### config.mk
export PLATFORM = asap7
export DESIGN_NAME = rpg_readback_tx
export DESIGN_NICKNAME = d
export VERILOG_FILES = /design/src/rtl/rpg_readback_tx.sv
export SDC_FILE = /design/constraint.sdc
export NUM_CORES = 1
export LEC_CHECK = 0
export BUFFER_PORTS_ARGS = -buffer_cell BUFx2_ASAP7_75t_R
export CORE_AREA = 2 2 14.9 17.7
export CORNER = BC
export CTS_CLUSTER_SIZE = 40
export DETAILED_ROUTE_END_ITERATION = 10
export DIE_AREA = 0 0 16.9 19.7
export PLACE_DENSITY = 0.76
export SLEW_MARGIN = 20
export SYNTH_ARGS = -nofsm -noshare
export SYNTH_HDL_FRONTEND = slang
export SYNTH_SLANG_ARGS = --single-unit
export TNS_END_PERCENT = 10
### constraint.sdc
# times in ps, capacitances in fF
create_clock -name clk_50mhz -period 390 [get_ports clk_50mhz]
set_input_delay 58.5 -clock clk_50mhz [delete_from_list [all_inputs] [get_ports clk_50mhz]]
set_output_delay 58.5 -clock clk_50mhz [all_outputs]
set_load 3 [all_outputs]
### src/rtl/rpg_readback_tx.sv
// Readback transmitter for the reprogram link: streams a block of program-memory
// words out as 8N1 UART bytes (LSB byte first), followed by an XOR checksum byte.
module rpg_readback_tx #(
  parameter int CLK_HZ = 50000000,
  parameter int BAUD   = 115200,
  parameter int ADDR_W = 13
) (
  input  logic              clk_50mhz,
  input  logic              rstn,
  input  logic              start,
  input  logic [ADDR_W:0]   count,
  output logic [ADDR_W-1:0] mem_addr,
  output logic              mem_rd,
  input  logic [31:0]       mem_data,
  output logic              tx,
  output logic              busy,
  output logic              done,
  output logic [7:0]        xorc
);

  localparam int DIVISOR = CLK_HZ / BAUD;
  localparam int CNT_W   = (DIVISOR > 1) ? $clog2(DIVISOR) : 1;
  localparam logic [CNT_W-1:0]  BAUD_LAST = CNT_W'(DIVISOR - 1);
  localparam logic [CNT_W-1:0]  BAUD_ONE  = CNT_W'(1);
  localparam logic [ADDR_W:0]   WORD_ONE  = {{ADDR_W{1'b0}}, 1'b1};
  localparam logic [ADDR_W-1:0] ADDR_ONE  = ADDR_W'(1);

  typedef enum logic [2:0] {IDLE, FETCH, LATCH, BYTE, CHECK, FINISH} state_t;

  state_t            state_q, state_d;
  logic [CNT_W-1:0]  baudCnt_q, baudCnt_d;
  logic [3:0]        bitIdx_q, bitIdx_d;
  logic [1:0]        byteIdx_q, byteIdx_d;
  logic [31:0]       word_q, word_d;
  logic [ADDR_W:0]   count_q, count_d;
  logic [ADDR_W:0]   wordCnt_q, wordCnt_d;
  logic [ADDR_W-1:0] addr_q, addr_d;
  logic [7:0]        xorc_q, xorc_d;
  logic              tx_q, tx_d;
  logic              busy_q, busy_d;
  logic              done_q, done_d;

  logic [7:0] curByte;
  logic       bitEnd;
  logic       frameEnd;

  always_ff @(posedge clk_50mhz or negedge rstn) begin
    if (!rstn) begin
      state_q   <= IDLE;
      baudCnt_q <= '0;
      bitIdx_q  <= '0;
      byteIdx_q <= '0;
      word_q    <= '0;
      count_q   <= '0;
      wordCnt_q <= '0;
      addr_q    <= '0;
      xorc_q    <= '0;
      tx_q      <= 1'b1;
      busy_q    <= 1'b0;
      done_q    <= 1'b0;
    end else begin
      state_q   <= state_d;
      baudCnt_q <= baudCnt_d;
      bitIdx_q  <= bitIdx_d;
      byteIdx_q <= byteIdx_d;
      word_q    <= word_d;
      count_q   <= count_d;
      wordCnt_q <= wordCnt_d;
      addr_q    <= addr_d;
      xorc_q    <= xorc_d;
      tx_q      <= tx_d;
      busy_q    <= busy_d;
      done_q    <= done_d;
    end
  end

  // tx is registered, so the line trails the frame counters by one cycle.
  always_comb begin
    curByte   = (state_q == CHECK) ? xorc_q : word_q[8*byteIdx_q +: 8];
    bitEnd    = (baudCnt_q == BAUD_LAST);
    frameEnd  = bitEnd && (bitIdx_q == 4'd9);
    state_d   = state_q;
    baudCnt_d = baudCnt_q;
    bitIdx_d  = bitIdx_q;
    byteIdx_d = byteIdx_q;
    word_d    = word_q;
    count_d   = count_q;
    wordCnt_d = wordCnt_q;
    addr_d    = addr_q;
    xorc_d    = xorc_q;
    tx_d      = 1'b1;
    busy_d    = busy_q;
    done_d    = 1'b0;

    case (state_q)
      IDLE: begin
        if (start) begin
          count_d   = count;
          addr_d    = '0;
          wordCnt_d = '0;
          xorc_d    = '0;
          busy_d    = 1'b1;
          baudCnt_d = '0;
          bitIdx_d  = '0;
          state_d   = (count != '0) ? FETCH : CHECK;
        end
      end
      FETCH: state_d = LATCH;
      LATCH: begin
        word_d    = mem_data;
        byteIdx_d = '0;
        baudCnt_d = '0;
        bitIdx_d  = '0;
        state_d   = BYTE;
      end
      BYTE, CHECK: begin
        if (bitIdx_q == 4'd0) begin
          tx_d = 1'b0;
        end else if (bitIdx_q == 4'd9) begin
          tx_d = 1'b1;
        end else begin
          tx_d = curByte[3'(bitIdx_q - 4'd1)];
        end
        if (state_q == BYTE && bitIdx_q == 4'd0 && baudCnt_q == '0) begin
          xorc_d = xorc_q ^ curByte;
        end
        baudCnt_d = bitEnd ? '0 : baudCnt_q + BAUD_ONE;
        if (bitEnd) begin
          bitIdx_d = bitIdx_q + 4'd1;
        end
        // The last-word test uses the word counter so a full 2^ADDR_W block works.
        if (frameEnd) begin
          bitIdx_d = '0;
          if (state_q == CHECK) begin
            state_d = FINISH;
          end else if (byteIdx_q != 2'd3) begin
            byteIdx_d = byteIdx_q + 2'd1;
          end else if (wordCnt_q + WORD_ONE == count_q) begin
            state_d = CHECK;
          end else begin
            wordCnt_d = wordCnt_q + WORD_ONE;
            addr_d    = addr_q + ADDR_ONE;
            state_d   = FETCH;
          end
        end
      end
      FINISH: begin
        busy_d  = 1'b0;
        done_d  = 1'b1;
        state_d = IDLE;
      end
      default: state_d = IDLE;
    endcase
  end

  assign mem_addr = addr_q;
  assign mem_rd   = (state_q == FETCH);
  assign tx       = tx_q;
  assign busy     = busy_q;
  assign done     = done_q;
  assign xorc     = xorc_q;

endmodule

==> metrics, run 1 <==
status=finished, final reports clean; worst clock skew=4.55 ps; initial core utilization=48.8%; M3 GRT Util=13.7%; Worst R2R Path Depth=7; clock latency on the worst-skew pair=53 ps; final hold vios=0; Yosys top cell by area=DFFASRHQNx1; xor-xnor portion of the synthesized cell area=3.67%; post_cts resized=0; sw frac=32.1%; synth top area cells=DFFASRHQNx1, NOR2x1, AO21x1; vias in the first global route=6124; DP HPWL=~1400 µm; largest family of logic cells by synthesized area=simple AND/OR/NAND/NOR gates; Max Root-Sink Buffers=2; smallest hold slack=15.1 ps; Row Count=57; Pre-antenna DRT Iters=4; DR WL/cell=1.94 µm; adder-cell share of the synthesized area=0%; RePlAce Congestion=0.578; TritonCTS buffer count=9; launching point of the worst reg2reg path=wordCnt_q[2]; HP Class=in2reg; final slew viol count=0; CP Capture Type=register; htree depth=3; Sinks on Clock Net=102; Via density=between 7 and 8; CP Launch Type=register; Ys Warns=1; RSZ-0062 raised after global routing=no; Period Utilization, post-route=96.4%; Iteration-0 DRC Markers=197; GR Util M4=2.56%; count of cell types in the netlist=41; cts hold-fix bufs=0; power per cell area=4740 mW/mm²; GRT Total Usage=6.84%; setup TNS=0 ps; drt drc=0; Setup crit end=mem_addr[12]; clock root buffer=BUFx4; FF-to-FF End=mem_addr[12]; NetSw=roughly 0.00016 W; worst-path fanout max=30; Critical Path Start=wordCnt_q[2]; Final nets=905; cell leakage power=a little over 60 nW; compound-cell area share of the yosys netlist=23.0%; CTS tree=built; clock network fraction of total power=47.8%; logic gate share of total power=a little under 6%; internal cell power=0.000348 W; area grow syn2layout=12.6%; total wire length=1890 µm; Via Count=6870; CP Class=reg2reg; core area=197 µm²; number of synthesized register bits=102; worst vdd ir=1.94 mV; IO Pins=74; share of the synthesized area in the top cell type=40.3%; # placed instances=959; die width=16.9 µm; # fillers=1060; final setup vio count=0; largest net degree at the start of global routing=50; ant diodes=0; post-synthesis sequential area ratio=40.3%; Gate Count Post-Synth=~710; GRT busiest layer=M2; CP required=438 ps; Max Cap Viol=0; crit path DAT=424 ps; clock-pin transition on the worst setup and hold timing paths=26 ps; Setup Fix Bufs, Post-CTS=0; share of post-route cells with drive strength above 1=30.7%; ANT nets after route=0; first-pass GRT wire length=3020 µm; simple-gate area share of the yosys netlist=approximately a quarter; global route total overflow=0; post-route minimum period=376 ps; die height=19.7 µm; mean area per synthesized cell=0.136 µm²; synthesized cell area=96.0 µm²; M2 usage=15.1%; total power=0.000512 W; Core Util, Final=between 50% and 60%; register share of total power=46.3%; worst reg2reg setup slack=~14 ps; Worst Max-Slew Pin Slew=between 100 and 150 ps; IO Port Bufs=73; fmax=around 2.7 GHz; Rel. slew slack=approximately 59%; non-filler cells, final=975; Die ar.=333 µm²
==> layout by cell type, fill, tap and decap left out, types with 3 or more instances in the layout <==
master and count:
AND4x1 8, AO221x1 14, XNOR2x2 17, AO21x2 10
BUFx6f 3, OR3x1 41, BUFx4 9, BUFx3 10
DFFASRHQNx1 102, OA31x2 7, OA21x2 52, NOR3x1 7
AND3x1 8, NOR2x1 79, TIEHIx1 102, OR5x1 9
OR4x1 16, INVx1 81, BUFx2 73, AND5x1 4
OA211x2 19, INVx5 4, NAND2x1 27, AO21x1 71
XOR2x2 5, OAI21x1 12, AOI21x1 5, OR2x2 12
AND2x2 31, AO22x1 4
==> worst max-delay path, cell delays in order, from the launching register on <==
cell and delay, ps:
DFFASRHQNx1 62, OR4x1 73, NOR3x1 26, OR3x1 16, AND5x1 30, AND5x2 65, NOR3x2 57, AO21x2 33
==> layer usage <==
layer / vias up / wire length [µm]
M6: 0 / 0
M3: 364 / 937
M4: 47 / 180
M1: 2613 / -
M2: 3846 / 718
M5: 0 / 57
M7: - / 0
==> registers in the layout, indices dropped and copies added (netlist names), 3 cells and up <==
name,cells
word_q,32
mem_addr,13
count_q,14
wordCnt_q,14
state_q,3
baudCnt_q,9
bitIdx_q,4
xorc,8
==> how the worst min path moves through the flow <==
stage                  start             to  slack, ps  cells after the start
6_report        mem_data[16]     word_q[16]         15                      2
4_1_cts         mem_data[18]     word_q[18]         15                      2
2_1_floorplan           rstn             tx         33                      0
3_3_place_gp   wordCnt_q[11]  wordCnt_q[11]         44                      1
5_1_grt         mem_data[22]     word_q[22]         13                      2
3_5_place_dp   wordCnt_q[11]  wordCnt_q[11]         44                      1
==> kinds of logic (layout without fill, tap and decap cells) <==
logic type                Yosys count  count (layout)
AOI/OAI and AO/OA                 202             202
xor gates and xnor gates           22              22
buffers and inverters             128             183
DFF                               102             102
other                               1             102
and+or+nand+nor                   250             250
==> cells in the mapped netlist, drive strengths merged <==
cell / number
DFFASRHQN: 102
AO21: 81
INV: 81
NOR2: 79
OA21: 52
BUF: 47
OR3: 42
AND2: 31
NAND2: 28
OA211: 19
OR4: 17
XNOR2: 17
AO221: 14
OAI21: 12
OR2: 12
AND3: 9
OR5: 9
AND4: 8
NOR3: 8
OA31: 7
AND5: 5
AOI21: 5
XOR2: 5
AO22: 4
AOI211: 2
AOI22: 2
NAND3: 2
OA33: 2
OA22: 1
OAI22: 1
TIEHI: 1
==> area by class of cell <==
type,instances,area (µm²),area share (%)
multi-input cells,474,49.4,45.7
flip-flops and latches,102,38.7,35.8
repair buffers,86,6.63,6.14
tie cells,102,4.46,4.13
inverters,81,3.54,3.28
well taps,114,3.32,3.07
clock buffers,11,1.39,1.28
clock inverters,5,0.729,0.674
==> power by group through the flow <==
stage | combinational [W] | sequential, W | clock, W
floorplan | 0.00000963 | 0.000245 | 0
global placement | 0.0000301 | 0.000245 | 0
detailed placement | 0.0000302 | 0.000245 | 0
CTS | 0.0000301 | 0.000237 | 0.000247
global route | 0.0000325 | 0.000237 | 0.000258
finish | 0.0000304 | 0.000237 | 0.000245
==> through the flow <==
step / cell area, µm² / worst slack, ps
after detailed placement: 106 / 24.6
after floorplan: 100 / 105
after global placement: 106 / 25.3
after global routing: 108 / 7.64
final: 108 / 13.9
after CTS: 108 / 20.6
Note: power is estimated with default switching activity, not from simulation.
==> run 2: changes to the inputs <==
==> constraint.sdc (replaced) <==
# times in ps, capacitances in fF
create_clock -name clk_50mhz -period 390 [get_ports clk_50mhz]
set_input_delay 19.5 -clock clk_50mhz [delete_from_list [all_inputs] [get_ports clk_50mhz]]
set_output_delay 19.5 -clock clk_50mhz [all_outputs]
set_load 3 [all_outputs]
==> run 2 against run 1 <==
Compared with the run above: die area is the same; utilization grew 4.4 points; power grew 1.3%; critical path type unchanged.
==> metrics, run 2 (same netlist as run 1, synthesis figures left out) <==
status=finished, final reports clean; IO Port Bufs=73 (unchanged); Max Cap Viol=0 (unchanged); TritonCTS buffer count=9 (unchanged); area grow syn2layout=21.7%; max reg flops=32 (unchanged); final slew viol count=0 (unchanged); worst clock skew=4.62 ps (+0.0716 ps); cell leakage power=65.8 nW (+8.1%); initial core utilization=48.8% (unchanged); commonest non-fill, non-tap cells in the layout=BUFx2, DFFASRHQNx1, TIEHIx1, INVx1, NOR2x1; Core Util, Final=59.3% (+4.4 points); crit path DAT=425 ps (about the same); share of post-route cells with drive strength above 1=38.8% (+8.2 points); WHS Endpoint=word_q[9]; CP required=438 ps (about the same); Via density=6.95 (-1.4%); clock root buffer=BUFx4; dpl ws=25.8 ps (+1.18 ps); CP Class=reg2reg; clock latency on the worst-skew pair=52 ps (about the same); first-pass GRT wire length=3340 µm (+10%); Max Root-Sink Buffers=2 (unchanged); ant diodes=0 (unchanged); Final nets=1020 (+13%); ANT nets after route=0 (unchanged); IO Pins=74 (unchanged); HP Class=in2reg; RePlAce Congestion=0.582 (+0.69%); largest register by flop count=word_q; most common cell after layout, fill and taps aside=BUFx2; core area=197 µm² (unchanged); DP HPWL=1420 µm (+1.0%); power per cell area=4440 mW/mm² (-6.2%); worst setup margin=12.8 ps (-1.11 ps); fmax=2.65 GHz (-0.29%); Die ar.=333 µm² (unchanged); vias in the first global route=6962 (+14%); Row Count=57 (unchanged); Via Count=7573 (+10%); die width=16.9 µm (unchanged); worst reg2reg setup slack=13 ps (about the same); launching point of the worst reg2reg path=wordCnt_q[3]; Period Utilization, post-route=96.7% (+0.28 points); worst vdd ir=1.96 mV (+1.1%); DR WL/cell=1.93 µm (-0.53%); drt drc=0 (unchanged); GRT busiest layer=M2; setup TNS=0 ps (unchanged); FF-to-FF End=wordCnt_q[2]; dpl cell area=106 µm² (-0.25%); final setup vio count=0 (unchanged); htree depth=3 (unchanged); post-route minimum period=377 ps (+1.11 ps); Hold Path Depth=4 (+2); largest net degree at the start of global routing=56 (+12%); total wire length=2110 µm (+11%); Worst Max-Slew Pin Slew=134 ps (+3.02 ps); Iteration-0 DRC Markers=230 (+17%); global route total overflow=0 (unchanged); total power=0.000519 W (+1.3%); RSZ-0062 raised after global routing=no; GRT Total Usage=7.52% (+0.67 points); Rel. slew slack=58.2% (-0.95 points); CP Launch Type=register; clock-pin transition on the worst setup and hold timing paths=24 ps (-2 ps); M3 GRT Util=16.0% (+2.3 points); design area=117 µm² (+8.1%); final hold vios=0 (unchanged); Worst Hold Launch=mem_data[9]; CP Capture Type=register; largest registers=word_q: 32 flops, count_q: 14 flops, wordCnt_q: 14 flops; Worst R2R Path Depth=7 (unchanged); worst-path fanout max=30 (unchanged); CTS tree=built; # fillers=960 (-9.4%); M2 usage=16.4% (+1.3 points); Sinks on Clock Net=102 (unchanged); GR Util M4=2.16% (-0.40 points); die height=19.7 µm (unchanged); Pre-antenna DRT Iters=4 (unchanged)
-- run 2: changes by cell type in the layout (fill, tap and decap cells not counted), sizes merged --
cell / delta
BUF: +113
INV: -1
CKINVDC: +3
-- run 2: stage by stage --
| step | cells | hold slack (ps) |
|---|---|---|
| after floorplan | 806 | -6.29 |
| after global placement | 956 | 34.2 |
| after detailed placement | 956 | 34.3 |
| after CTS | 1087 | 0.0789 |
| after global routing | 1090 | 0.210 |
| final | 1090 | 2.59 |
-- run 2: how the worst max path moves through the flow --
stage,endpoint,from,slack (ps)
2_1_floorplan,mem_addr[7],wordCnt_q[5],105
3_3_place_gp,wordCnt_q[2],wordCnt_q[2],26
4_1_cts,wordCnt_q[13],wordCnt_q[3],22
5_1_grt,mem_addr[8],wordCnt_q[3],5
3_5_place_dp,wordCnt_q[4],wordCnt_q[2],26
6_report,wordCnt_q[2],wordCnt_q[3],13
-- run 2: worst max-delay path, cell delays in order, from the launching register on --
cell and delay [ps]:
DFFASRHQNx1 60, OR4x1 61, NOR3x1 38, OR4x1 35, AOI22x1 14, AND5x2 59, NOR3x2 55, AO21x2 33
-- run 2: area by class of cell --
| type | count | area, µm² | share of cell area [%] |
|---|---|---|---|
| tie | 102 | 4.46 | 3.82 |
| multi-input combinational | 474 | 49.4 | 42.3 |
| clock inverter | 7 | 1.59 | 1.36 |
| tap | 114 | 3.32 | 2.85 |
| inverter | 81 | 3.54 | 3.03 |
| clock buffer | 9 | 0.919 | 0.786 |
| timing repair buffer | 201 | 15.0 | 12.8 |
| sequential | 102 | 38.7 | 33.1 |
-- run 2: power breakdown --
| group | leakage [nW] | switching [W] | internal (W) | total [W] |
|---|---|---|---|---|
| sequential | 10.8 | 0 | 0.000237 | 0.000237 |
| combinational | 53.7 | 0.0000278 | 0.0000259 | 0.0000538 |
| clock | 1.29 | 0.000156 | 0.0000725 | 0.000228 |
| total | 65.8 | 0.000183 | 0.000336 | 0.000519 |
-- run 2: per-layer routing --
layer	wire, µm	vias up
M1	-	2843
M2	755	4211
M3	1080	471
M4	208	48
M5	57	0
M6	0	0
M7	0	-
-- run 2: repair_timing --
| item | CTS | global route |
|---|---|---|
| setup buffers | 0 | 0 |
| endpoints found under the setup margin | 0 | 0 |
| endpoints found under the hold margin | 71 | 3 |
| hold buffers | 115 | 3 |
| resized for setup | 0 | 0 |
